File: config.mk
export PLATFORM = asap7
export DESIGN_NAME = pipelined_divider
export DESIGN_NICKNAME = d
export VERILOG_FILES = /design/src/rtl/pipelined_divider.sv
export SDC_FILE = /design/constraint.sdc
export NUM_CORES = 1
export LEC_CHECK = 0
export BUFFER_PORTS_ARGS = -buffer_cell BUFx2_ASAP7_75t_R
export CORE_MARGIN = 2.5
export CORE_UTILIZATION = 55
export CORNER = BC
export CTS_CLUSTER_DIAMETER = 40
export CTS_CLUSTER_SIZE = 30
export DETAILED_ROUTE_END_ITERATION = 12
export PLACE_DENSITY_LB_ADDON = 0.15
export SLEW_MARGIN = 15
export SYNTH_ARGS = -nofsm -noshare
export SYNTH_HDL_FRONTEND = slang
export SYNTH_SLANG_ARGS = --single-unit
File: constraint.sdc
# times in ps, capacitances in fF
create_clock -name clock -period 515 [get_ports clock]
set_input_delay 77.25 -clock clock [delete_from_list [all_inputs] [get_ports clock]]
set_output_delay 77.25 -clock clock [all_outputs]
set_load 1 [all_outputs]
File: src/rtl/pipelined_divider.sv
// Pipelined unsigned restoring divider: SLICES_PER_STAGE quotient bits per
// registered stage, valid/ready on both ends, bubble-collapsing advance.
module pipelined_divider #(
  parameter int unsigned DIVIDENDLEN      = 8,
  parameter int unsigned DIVISORLEN       = 4,
  parameter int unsigned SLICES_PER_STAGE = 2,
  parameter int unsigned TAGLEN           = 4
) (
  input  logic                   clock,
  input  logic                   resetN,
  input  logic                   in_valid,
  output logic                   in_ready,
  input  logic [DIVIDENDLEN-1:0] dividend,
  input  logic [DIVISORLEN-1:0]  divisor,
  input  logic [TAGLEN-1:0]      in_tag,
  output logic                   out_valid,
  input  logic                   out_ready,
  output logic [DIVIDENDLEN-1:0] quotient,
  output logic [DIVISORLEN-1:0]  remainder,
  output logic [TAGLEN-1:0]      out_tag,
  output logic                   div_by_zero
);

  localparam int unsigned DW      = DIVIDENDLEN;
  localparam int unsigned RW      = DIVISORLEN;
  localparam int unsigned NSTAGES = (DW + SLICES_PER_STAGE - 1) / SLICES_PER_STAGE;

  logic [NSTAGES-1:0] vld_d, vld_q, adv_c;

  // Element 0 is the input port, element k+1 is the register of stage k.
  logic [NSTAGES:0] chain_vld;
  logic [NSTAGES:0] chain_dz;
  logic [RW:0]      chain_prem [NSTAGES+1];
  logic [DW-1:0]    chain_dvd  [NSTAGES+1];
  logic [DW-1:0]    chain_quo  [NSTAGES+1];
  logic [RW-1:0]    chain_dvs  [NSTAGES+1];
  logic [TAGLEN-1:0] chain_tag [NSTAGES+1];

  assign chain_vld     = {vld_q, in_valid};
  assign chain_dz[0]   = (divisor == '0);
  assign chain_prem[0] = '0;
  assign chain_dvd[0]  = dividend;
  assign chain_quo[0]  = '0;
  assign chain_dvs[0]  = divisor;
  assign chain_tag[0]  = in_tag;

  // A stage may load when it is empty or its contents move on this cycle.
  always_comb begin
    adv_c = '0;
    adv_c[NSTAGES-1] = !vld_q[NSTAGES-1] || out_ready;
    for (int k = int'(NSTAGES) - 2; k >= 0; k--) begin
      adv_c[k] = !vld_q[k] || adv_c[k+1];
    end
  end

  always_comb begin
    vld_d = vld_q;
    for (int k = 0; k < int'(NSTAGES); k++) begin
      if (adv_c[k]) vld_d[k] = chain_vld[k];
    end
  end

  always_ff @(posedge clock or negedge resetN) begin
    if (!resetN) vld_q <= '0;
    else         vld_q <= vld_d;
  end

  for (genvar k = 0; k < NSTAGES; k++) begin : g_stage
    logic [RW:0]       prem_d, prem_q;
    logic [DW-1:0]     dvd_d, dvd_q;
    logic [DW-1:0]     quo_d, quo_q;
    logic [RW-1:0]     dvs_d, dvs_q;
    logic [TAGLEN-1:0] tag_d, tag_q;
    logic              dz_d, dz_q;

    // Data only moves with a valid operation so idle outputs stay put.
    always_comb begin
      prem_d = prem_q;
      dvd_d  = dvd_q;
      quo_d  = quo_q;
      dvs_d  = dvs_q;
      tag_d  = tag_q;
      dz_d   = dz_q;
      if (adv_c[k] && chain_vld[k]) begin
        prem_d = chain_prem[k];
        dvd_d  = chain_dvd[k];
        quo_d  = chain_quo[k];
        dvs_d  = chain_dvs[k];
        tag_d  = chain_tag[k];
        dz_d   = chain_dz[k];
        for (int unsigned s = 0; s < SLICES_PER_STAGE; s++) begin
          if (k * SLICES_PER_STAGE + s < DW) begin
            prem_d = {prem_d[RW-1:0], dvd_d[DW-1]};
            dvd_d  = {dvd_d[DW-2:0], 1'b0};
            if (prem_d >= {1'b0, dvs_d}) begin
              prem_d = prem_d - {1'b0, dvs_d};
              quo_d  = {quo_d[DW-2:0], 1'b1};
            end else begin
              quo_d  = {quo_d[DW-2:0], 1'b0};
            end
          end
        end
      end
    end

    always_ff @(posedge clock or negedge resetN) begin
      if (!resetN) begin
        prem_q <= '0;
        dvd_q  <= '0;
        quo_q  <= '0;
        dvs_q  <= '0;
        tag_q  <= '0;
        dz_q   <= 1'b0;
      end else begin
        prem_q <= prem_d;
        dvd_q  <= dvd_d;
        quo_q  <= quo_d;
        dvs_q  <= dvs_d;
        tag_q  <= tag_d;
        dz_q   <= dz_d;
      end
    end

    assign chain_prem[k+1] = prem_q;
    assign chain_dvd[k+1]  = dvd_q;
    assign chain_quo[k+1]  = quo_q;
    assign chain_dvs[k+1]  = dvs_q;
    assign chain_tag[k+1]  = tag_q;
    assign chain_dz[k+1]   = dz_q;
  end

  assign in_ready    = adv_c[0];
  assign out_valid   = vld_q[NSTAGES-1];
  assign quotient    = chain_quo[NSTAGES];
  assign remainder   = chain_prem[NSTAGES][RW-1:0];
  assign out_tag     = chain_tag[NSTAGES];
  assign div_by_zero = chain_dz[NSTAGES];

endmodule

* After elaboration in Yosys (flattened, before gate mapping) *
Index checks and enable logic that the tools add are counted.

word-level totals
  output and inout bits = 19
  word-level logic and storage cells = 75
  bits in registers = 84
  input port bits = 20

operators by class
  add/subtract/negate cells = 8
  muxes and demuxes = 20
  reduce and logical (&&, ||, !) cells = 13
  order comparisons = 8

operator list
  cell                          count
  two-way mux 4 bit             12
  >= comparator 5 x 4 -> 1 bit  7
  subtractor 4 bit              7
  two-way mux 1 bit             8
  >= comparator 1 x 4 -> 1 bit  1
  logical AND 1 bit             4
  logical NOT 1 bit             4
  logical NOT 4 bit             1
  logical OR 1 bit              4
  subtractor 1 x 4 -> 4 bit     1

* Logic depth before layout (Yosys ltp) *
Gate-level depths: netlist (run 1).

  depth in word-level cells = 9
  gate-level depth with buffers = 13
  depth with buffers taken out = 12

* Worst setup path after synthesis (run 1) *
No wires, ideal clock.

  path type = register to register
  start point = register g_stage[1].dvs_q[1]
  end point = register g_stage[2].prem_q[2]
  path slack = 193.3 ps
  library setup time = 14.8 ps
  arrival time = 306.9 ps
  required time = 500.2 ps
  cell stages (with the launch flop) = 13
  buffers on the path = 0
  clock period less this slack = 321.7 ps
  path through = DFFASRHQNx1 > INVx2 > AO221x2 > OA211x2 > OA31x2 > NOR2x1 > XNOR2x2 > FAx1 > XNOR2x2 > XNOR2x2 > NAND2x1 > AO21x1 > OA211x2

on the way
  longest elaborated chain between the ends = 5
  elaborated cells on any way between the ends = 7
  classes of those cells = add/sub: 2; order compare: 2; mux: 3

RTL lines
  item                                                                     RTL line  RTL
  start: declaration                                                       72        logic [RW-1:0] dvs_d, dvs_q;
  start signal: assignment                                                 118       dvs_q <= dvs_d;
  subtractor 4 bit / >= comparator 5 x 4 -> 1 bit (equally long branches)  96, 95
  two-way mux 4 bit                                                        95        if (prem_d >= {1'b0, dvs_d}) begin
  two-way mux 4 bit                                                        84        if (adv_c[k] && chain_vld[k]) begin
  subtractor 4 bit / >= comparator 5 x 4 -> 1 bit (equally long branches)  96, 95
  two-way mux 4 bit *                                                      95
  end signal: assignment                                                   115       prem_q <= prem_d;
  end: declaration                                                         69        logic [RW:0] prem_d, prem_q;

Mark *: on every way between the ends. The rest lies on a longest branch, timed or not. The select of a mux whose other input is x is not followed.
A chain may end at the register's enable or synchronous reset.

* Worst setup path in the final report (run 1) *
  start point = register g_stage[1].dvs_q[2]
  end point = register g_stage[2].prem_q[2]

on the way
  longest elaborated chain between the ends = 5
  elaborated cells on any way between the ends = 7
  classes of those cells = add/sub: 2; order compare: 2; mux: 3

RTL lines
  item                                                                     RTL line
  >= comparator 5 x 4 -> 1 bit / subtractor 4 bit (equally long branches)  95, 96
  two-way mux 4 bit                                                        95
  two-way mux 4 bit                                                        84
  subtractor 4 bit / >= comparator 5 x 4 -> 1 bit (equally long branches)  96, 95
  two-way mux 4 bit *                                                      95

Marked as above.

==> flow_summary.yaml, run 1 <==
status:
  status: "finished clean"
yosys:
  synth_cell_type_count: 42
  synth-seq-cells: 82
  synth-async-reset-ratio_pct: 100
  synth_top_cells_by_area: "DFFASRHQNx1, NAND2x1, AO21x1"
  synth_common_cells: "DFFASRHQNx1, INVx1, NAND2x1"
  yosys_warnings: 1
  yosysMostFrequentCell: "DFFASRHQNx1"
  synth_area_leader_cell: "DFFASRHQNx1"
  synthFlopType: "DFFASRHQNx1"
  synth-seq-area-share_pct: 42.1
  syn_inst: 514
  synth_area_sq_um: 73.9
  synth_top_area_share_pct: 42.1
  syn_avg_cell_area_sq_um: 0.144
critical_path:
  r2r_slack_ps: 154
  cpMaxStageDelayCell: "DFFASRHQNx1"
  crit_type: "reg -> reg"
  cpMostUsedCell: "XNOR2x2"
  critical_path.endpoint: "g_stage[2].prem_q[2]"
  r2r_end: "g_stage[2].prem_q[2]"
  reg2reg_from: "g_stage[1].dvs_q[2]"
  ff2ff_path_depth: 12
  startpoint: "g_stage[1].dvs_q[2]"
  worstPathArrival_ps: 396
  required_ps: 550
  crit_path_end_kind: "flop"
  cp_max_fo: 12
  cp-start-kind: "flop"
  slowest_delay_ps: 70
  path_cells: "INVx1 -> AO221x2 -> OA211x2 -> OA31x2 -> NOR2x1 -> XNOR2x2 -> FAx1 -> XNOR2x2 -> XNOR2x2 -> NAND2x1 -> AO21x1 -> OA211x2"
pwr:
  switching_power_uw: 541
  swShare_pct: 40.3
  irDropWorstVdd_mv: 6.58
  clkPwrFrac_pct: 11.7
  seqPwrFrac_pct: 30.8
  p_leak_nw: 40.3
  p_int_uw: 799
  powerDensity_nw_per_um2: 16200
  pwr-share-comb_pct: 57.4
  finalPower_mw: 1.34
clock_tree:
  hold_buffers: 0
  cts_made_buffers: 9
  cts_setup_buffers: 0
  tritoncts: "built"
  insertion_delay_ps: 48
  clock_path_buffers: 2
  cts_sinks: 82
  path_clk_slew_ps: 19
  ctsResizeCount: 0
  cts-root-buf: "BUFx4"
  h-tree-depth: 3
sta:
  fin_setup_tns_ps: 0
  skew_ps: 3.23
  slew_headroom_pct: 48.4
  tightest_slew_ps: 165
  period_minus_slack_ps: 361
  fmax_mhz: 2770
  whs_ps: 35.2
  hold_viol: 0
  period_share_pct: 70.0
  rsz0062_at_grt: "no"
  setup_viol: 0
  finalMaxSlewViolations: 0
floorplanning:
  die_w_um: 16.6
  dieArea_sq_um: 275
  die_y_um: 16.6
  rows: 42
  start_util_pct: 56.6
  fp.coreArea_sq_um: 130
  io_pins: 39
detailed_routing:
  vias_per_cell: 6.74
  dr.pass1.iters: 4
  drt_first_iter_violations: 105
  wl_um: 1260
  drc: 0
  wl_per_cell_um: 1.78
  highest_layer: "M5"
  wl_m4_um: 84
  antenna_left: 0
  vias: 4765
  wl_m2_um: 490
  dr_wl_m3_um: 645
place:
  dpl.hpwl_um: 990
  finalWeightedCongestion: 0.551
  placedInstanceArea_sq_um: 80.8
  portBuffers: 38
finish:
  diodes: 0
  final_area_sq_um: 82.5
  synthToLayoutAreaGrowth_pct: 11.6
  drive_gt1_share_pct: 29.1
  fin_nets: 646
global_routing:
  grt_pass1_vias: 4426
  grt_max_degree: 50
  grt-ovfl-total: 0
  grtUsageTotal_pct: 5.66
  grt_pass1_wl_um: 2110
run:
  maxCapViolCount: 0
min_path:
  hold_depth: 2
  hp-class: "in -> reg"
## cells by family after synthesis
kind of cell	synth area share, %
AO/OA/AOI/OAI	26.0
AND/OR/NAND/NOR	20.3
flip-flops	42.1
buffers and inverters	5.94
XOR/XNOR	3.69
adder cells (fa/ha/maj)	2.01
other	0.0592
## placed cells by master (no fill, tap or decap), types with 4 or more instances in the layout
cell type	instances
AOI21x1	27
BUFx2	38
AO31x2	5
INVx2	4
BUFx4	9
NAND3x1	4
DFFASRHQNx1	82
OR3x1	20
XNOR2x2	15
OAI21x1	10
FAx1	6
TIEHIx1	82
OR4x1	4
NAND2x1	47
OA211x2	19
NOR2x1	24
AO21x1	45
OR2x2	6
INVx1	49
OA21x2	37
AND3x1	23
AND2x2	23
## registers in the layout, summed over array words and instances, names as in the netlist
register        count
g_stage.dvs_q      12
div_by_zero         1
g_stage.prem_q     14
g_stage.tag_q      12
g_stage.dz_q        3
vld_q               4
quotient            8
g_stage.dvd_q      12
g_stage.quo_q      12
out_tag             4
## how the worst min path moves through the flow
stage | slack [ps] | from | end
floorplan | 36 | g_stage[0].dz_q | g_stage[0].dz_q
global placement | 38 | g_stage[0].dz_q | g_stage[0].dz_q
detailed placement | 38 | g_stage[0].dz_q | g_stage[0].dz_q
CTS | 34 | out_ready | vld_q[3]
global route | 32 | out_ready | vld_q[3]
finish | 35 | out_ready | vld_q[3]
## layer usage
metal | vias to the layer above | GRT usage (%)
M5 | 0 | 1.91
M6 | 0 | 0
M7 | - | 0
M3 | 172 | 11.6
M2 | 2696 | 12.2
M1 | 1872 | -
M4 | 25 | 1.74
## power groups by stage
| stage | registers (mW) | clock network (mW) | logic, mW |
|---|---|---|---|
| 2_1_floorplan | 0.392 | 0 | 0.719 |
| 3_3_place_gp | 0.419 | 0 | 0.762 |
| 3_5_place_dp | 0.420 | 0 | 0.772 |
| 4_1_cts | 0.413 | 0.158 | 0.773 |
| 5_1_grt | 0.419 | 0.166 | 0.806 |
| 6_report | 0.413 | 0.157 | 0.770 |
## layout make-up
type | instances | area [sq um]
inverter | 54 | 2.46
clock buffer | 11 | 1.39
clock inverter | 3 | 0.277
tap | 84 | 2.45
tie | 82 | 3.59
fill | 725 | 48.0
multi-input combinational | 352 | 38.4
timing repair buffer | 39 | 2.86
sequential | 82 | 31.1
## per-stage QoR
stage	worst slack, ps	instances	utilization [%]
finish	154	707	63.2
CTS	156	707	63.2
global route	145	707	63.2
detailed placement	160	693	61.9
global placement	166	693	61.9
floorplan	193	595	-
## worst max-delay path: cells and delay by family (launching register included)
family / cells / cell delay (ps)
flip-flops: 1 / 70
adder cells (fa/ha/maj): 1 / 20
XOR/XNOR: 3 / 82
AO/OA/AOI/OAI: 5 / 123
AND/OR/NAND/NOR: 2 / 20
buffers and inverters: 1 / 30
Power figures use the tool's default switching activity.
==> run 2: changes to the inputs <==
==> constraint.sdc (replaced) <==
# times in ps, capacitances in fF
create_clock -name clock -period 323 [get_ports clock]
set_input_delay 48.45 -clock clock [delete_from_list [all_inputs] [get_ports clock]]
set_output_delay 48.45 -clock clock [all_outputs]
set_load 1 [all_outputs]
==> run 2 against run 1 <==
  * Routed wire length up 1.6%
  * Critical path type unchanged
  * Power rose by 61%
  * Die area stayed put
  * Cell count is 2.5% higher
  * Sequential power rose by 54%
  * Flip-flop and latch count did not move
  * Sequential share of layout area is 0.74 points lower
  * Count of clock-buffer cells in the layout decreased by 1
  * Clock power is 46% higher
==> flow_summary.yaml, run 2 (same netlist as run 1, synthesis figures left out) <==
clock_tree:
  cts_made_buffers: 9
  path_clk_slew_ps: 19
  cts_sinks: 82
  clock_path_buffers: 2
  h-tree-depth: 3
  cts-root-buf: "BUFx4"
  insertion_delay_ps: 48
  tritoncts: "built"
detailed_routing:
  dr.pass1.iters: 3
  vias: 4842
  drc: 0
  drt_first_iter_violations: 166
  wl_um: 1280
  wl_per_cell_um: 1.76
  antenna_left: 0
  vias_per_cell: 6.68
critical_path:
  cp_top_family: "compound AO/OA/AOI/OAI gates"
  worstPathArrival_ps: 350
  slowest_delay_ps: 54
  cp_max_fo: 6
  cpMostUsedCell: "XNOR2x2"
  required_ps: 357
  cp-start-kind: "flop"
  cpMaxStageDelayCell: "DFFASRHQNx1"
  crit_type: "reg -> reg"
  crit_path_end_kind: "flop"
  cp_num_buf_inv: 1
  path_cells: "INVx4 -> AO221x2 -> OA211x2 -> OA31x2 -> NOR2x1 -> XNOR2x2 -> FAx1 -> XNOR2x2 -> XNOR2x2 -> NAND2x1 -> AO21x1 -> OA211x2"
finish:
  synthToLayoutAreaGrowth_pct: 13.9
  layout_common_cells: "DFFASRHQNx1, TIEHIx1, INVx1"
  diodes: 0
  drive_gt1_share_pct: 31.2
  fin_nets: 663
  fillers: 701
  largest_reg_flops: 14
  fin_util_pct: 64.5
  largest-register: "g_stage.prem_q"
  fin_cells: 725
floorplanning:
  die_y_um: 16.6
  die_w_um: 16.6
  fp.coreArea_sq_um: 130
  start_util_pct: 56.6
  dieArea_sq_um: 275
  io_pins: 39
  rows: 42
sta:
  period_share_pct: 97.6
  rsz0062_at_grt: "no"
  tightest_slew_ps: 158
  setup_viol: 0
  fmax_mhz: 3170
  hold_viol: 0
  whs_ps: 7.20
  finalMaxSlewViolations: 0
  skew_ps: 3.85
  period_minus_slack_ps: 315
  slew_headroom_pct: 50.6
  fin_setup_tns_ps: 0
pwr:
  powerDensity_nw_per_um2: 25600
  p_leak_nw: 41.4
  irDropWorstVdd_mv: 10.3
  finalPower_mw: 2.15
global_routing:
  grt_pass1_wl_um: 2130
  grt-ovfl-total: 0
  grt_pass1_vias: 4514
  grt_max_degree: 45
  grtUsageTotal_pct: 5.71
place:
  finalWeightedCongestion: 0.555
  place_inst: 708
  portBuffers: 38
  dpl.hpwl_um: 1010
status:
  status: "finished clean"
min_path:
  hp-class: "in -> reg"
run:
  maxCapViolCount: 0
-- run 2: worst register-to-register path, delay by kind of cell, from the launching register on --
| family | cells | stage delay [ps] |
|---|---|---|
| AND/OR/NAND/NOR | 2 | 20 |
| buffers and inverters | 1 | 11 |
| AO/OA/AOI/OAI | 5 | 117 |
| XOR/XNOR | 3 | 80 |
| adder cells (fa/ha/maj) | 1 | 19 |
| flip-flops | 1 | 54 |
-- run 2: area by class of cell --
cell class | instances | area, sq um | area share, %
timing repair buffer | 56 | 4.40 | 5.23
sequential | 82 | 31.1 | 37.0
inverter | 54 | 2.48 | 2.95
clock inverter | 5 | 0.656 | 0.780
clock buffer | 10 | 1.09 | 1.30
tie | 82 | 3.59 | 4.26
multi-input combinational | 352 | 38.4 | 45.6
tap | 84 | 2.45 | 2.91
-- run 2: repair_timing --
item,in CTS,in global routing
hold endpoints to repair,0,0
setup buffers,0,2
resized for setup,0,1
setup endpoints to repair,0,1
hold buffers,0,0
-- run 2: path summary, 6_finish.rpt --
path | from | to | slack, ps | depth (start not counted)
setup / recovery | g_stage[1].dvs_q[0] | g_stage[2].prem_q[2] | 8 | 12
hold / removal | out_ready | vld_q[3] | 7 | 2
setup reg to reg | g_stage[1].dvs_q[0] | g_stage[2].prem_q[2] | 8 | 12
hold reg to reg | g_stage[0].dz_q | g_stage[0].dz_q | 38 | 1
max in group asynchronous | resetN | g_stage[1].dvs_q[2] | 234 | 2
min in group asynchronous | resetN | out_tag[0] | 19 | 1
-- run 2: where the power goes --
part,switching (mW),internal (mW),leakage (nW)
Sequential,0.115,0.523,9.86
Combinational,0.620,0.667,30.3
Clock,0.139,0.0912,1.18
Total,0.873,1.28,41.4
-- run 2: metal layers --
| layer | vias up | routed length, um | global-route usage, % |
|---|---|---|---|
| M1 | 1906 | - | - |
| M2 | 2710 | 480 | 12.3 |
| M3 | 202 | 664 | 12.0 |
| M4 | 24 | 95 | 1.57 |
| M5 | 0 | 35 | 1.85 |
| M6 | 0 | 0 | 0 |
| M7 | - | 0 | 0 |
-- run 2: through the flow --
| stage | worst slack [ps] | cell area [sq um] |
|---|---|---|
| after floorplan | 1.33 | 77.4 |
| after global placement | 11.9 | 82.2 |
| after detailed placement | 8.03 | 82.2 |
| after CTS | 4.36 | 83.9 |
| after global routing | 0.606 | 84.1 |
| final | 7.66 | 84.1 |
==> run 3: changes to the inputs <==
==> constraint.sdc (replaced) <==
# times in ps, capacitances in fF
create_clock -name clock -period 323 [get_ports clock]
set_input_delay 64.6 -clock clock [delete_from_list [all_inputs] [get_ports clock]]
set_output_delay 64.6 -clock clock [all_outputs]
set_load 1 [all_outputs]
==> run 3 against run 2 <==
  * Clock power grew 5%
  * Register-to-register slack hardly changed
  * First-iteration DRC count is 24% lower
  * Non-clock buffer count increased by 3
  * Worst hold slack improved by 17 ps
  * Core utilization rose by 0.13 points
  * Fmax grew 0.26%
  * Flip-flop and latch count stayed put
  * Clock skew down 0.31 ps
==> flow_summary.yaml, run 3 (same netlist as run 1, synthesis figures left out) <==
critical_path:
  ff2ff_path_depth: 12
  cp_top_family: "compound AO/OA/AOI/OAI gates"
  path_cells: "INVx4 -> AO221x2 -> OA211x2 -> OA31x2 -> NOR2x1 -> XNOR2x2 -> FAx1 -> XNOR2x2 -> XNOR2x2 -> NAND2x1 -> AO21x1 -> OA211x2"
  slowest_delay_ps: 54
  worstPathArrival_ps: 349
  cp-start-kind: "flop"
  crit_path_end_kind: "flop"
  cp_num_buf_inv: 1
  r2r_slack_ps: 8
  cpMaxStageDelayCell: "DFFASRHQNx1"
  required_ps: 357
  cpMostUsedCell: "XNOR2x2"
  r2r_end: "g_stage[2].prem_q[2]"
  cp_max_fo: 6
  reg2reg_from: "g_stage[1].dvs_q[0]"
  crit_type: "reg -> reg"
finish:
  layout_common_cells: "DFFASRHQNx1, TIEHIx1, INVx1"
  fin_nets: 666
  largest_reg_flops: 14
  final_area_sq_um: 84.3
  synthToLayoutAreaGrowth_pct: 14.1
  diodes: 0
  fillers: 698
  largest-register: "g_stage.prem_q"
  drive_gt1_share_pct: 31.5
sta:
  slew_headroom_pct: 65.3
  period_share_pct: 97.4
  tightest_slew_ps: 111
  hold_viol: 0
  fmax_mhz: 3180
  fin_setup_tns_ps: 0
  setup_viol: 0
  skew_ps: 3.55
  finalMaxSlewViolations: 0
  period_minus_slack_ps: 315
  rsz0062_at_grt: "no"
global_routing:
  grt_pass1_vias: 4570
  grt_max_degree: 83
  grt_pass1_wl_um: 2150
  grtUsageTotal_pct: 5.75
  grt-ovfl-total: 0
clock_tree:
  cts_made_buffers: 9
  insertion_delay_ps: 48
  tritoncts: "built"
  cts_sinks: 82
  path_clk_slew_ps: 18
  h-tree-depth: 3
  cts-root-buf: "BUFx4"
  clock_path_buffers: 2
floorplanning:
  die_y_um: 16.6
  fp.coreArea_sq_um: 130
  dieArea_sq_um: 275
  io_pins: 39
  start_util_pct: 56.6
  die_w_um: 16.6
  rows: 42
status:
  status: "finished clean"
min_path:
  hold_depth: 2
  worstHoldStart: "out_ready"
  hold_end: "vld_q[3]"
  hp-class: "in -> reg"
detailed_routing:
  drt_first_iter_violations: 126
  vias: 4822
  dr_wl_m3_um: 680
  wl_m2_um: 464
  dr.pass1.iters: 4
  highest_layer: "M5"
  wl_m4_um: 100
  drc: 0
  wl_um: 1280
  vias_per_cell: 6.62
  antenna_left: 0
  wl_per_cell_um: 1.76
run:
  maxCapViolCount: 0
place:
  finalWeightedCongestion: 0.547
  placedInstanceArea_sq_um: 82.3
  portBuffers: 38
  dpl.hpwl_um: 1020
pwr:
  p_leak_nw: 41.7
  powerDensity_nw_per_um2: 25800
  irDropWorstVdd_mv: 10.6
==> run 3: cell count changes in the layout (fill, tap and decap cells not counted), sizes merged <==
| cell | before | now |
|---|---|---|
| BUF | 66 | 71 |
| CKINVDC | 1 | 0 |
| INV | 58 | 57 |
==> run 3: worst register-to-register path: cells and delay by family (launching register included) <==
family                   cells  stage delay, ps
buffers and inverters        1              11
AO/OA/AOI/OAI                5             118
AND/OR/NAND/NOR              2              20
XOR/XNOR                     3              80
adder cells (fa/ha/maj)      1              19
flip-flops                   1              54
==> run 3: through the flow <==
| step | worst slack [ps] | utilization [%] | hold WS, ps | power [mW] | cells |
|---|---|---|---|---|---|
| finish | 8.48 | 64.6 | 24.6 | 2.17 | 728 |
| global route | 0.440 | 64.6 | 21.6 | 2.26 | 728 |
| CTS | 5.36 | 64.4 | 22.6 | 2.17 | 725 |
| detailed placement | 8.25 | 63.1 | 38.9 | 1.93 | 710 |
| global placement | 12.2 | 63.1 | 38.2 | 1.91 | 710 |
| floorplan | 1.33 | - | 36.5 | 1.77 | 595 |
==> run 3: power breakdown <==
group / internal (mW) / switching [mW]
Combinational: 0.670 / 0.625
Clock: 0.111 / 0.130
Sequential: 0.524 / 0.112
==> run 3: worst max path at each step <==
| stage | startpoint | to | slack (ps) | cells past startpoint |
|---|---|---|---|---|
| finish | g_stage[1].dvs_q[0] | g_stage[2].prem_q[2] | 8 | 12 |
| global route | g_stage[1].dvs_q[0] | g_stage[2].prem_q[2] | 0.4 | 12 |
| CTS | g_stage[1].dvs_q[0] | g_stage[2].prem_q[2] | 5 | 12 |
| detailed placement | g_stage[1].dvs_q[0] | g_stage[2].prem_q[2] | 8 | 12 |
| global placement | g_stage[1].dvs_q[0] | g_stage[2].prem_q[2] | 12 | 12 |
| floorplan | g_stage[1].dvs_q[1] | g_stage[2].prem_q[2] | 1 | 12 |
==> run 3: final cells by class <==
cell class | count | area [sq um] | share of cell area [%]
multi-input combinational | 352 | 38.4 | 45.5
sequential | 82 | 31.1 | 36.9
timing repair buffer | 59 | 4.67 | 5.54
tie | 82 | 3.59 | 4.26
inverter | 54 | 2.48 | 2.94
tap | 84 | 2.45 | 2.91
clock buffer | 12 | 1.40 | 1.66
clock inverter | 3 | 0.262 | 0.311
==> run 3: layer usage <==
metal | up-vias | GRT usage [%]
M3 | 215 | 12.4
M1 | 1913 | -
M4 | 28 | 1.64
M6 | 0 | 0
M7 | - | 0
M2 | 2666 | 11.9
M5 | 0 | 1.79
==> run 3: timing repair <==
item	in CTS	in global routing
setup buffers	0	3
hold buffers	0	0
gates resized for setup	0	1
setup endpoints to repair	0	1
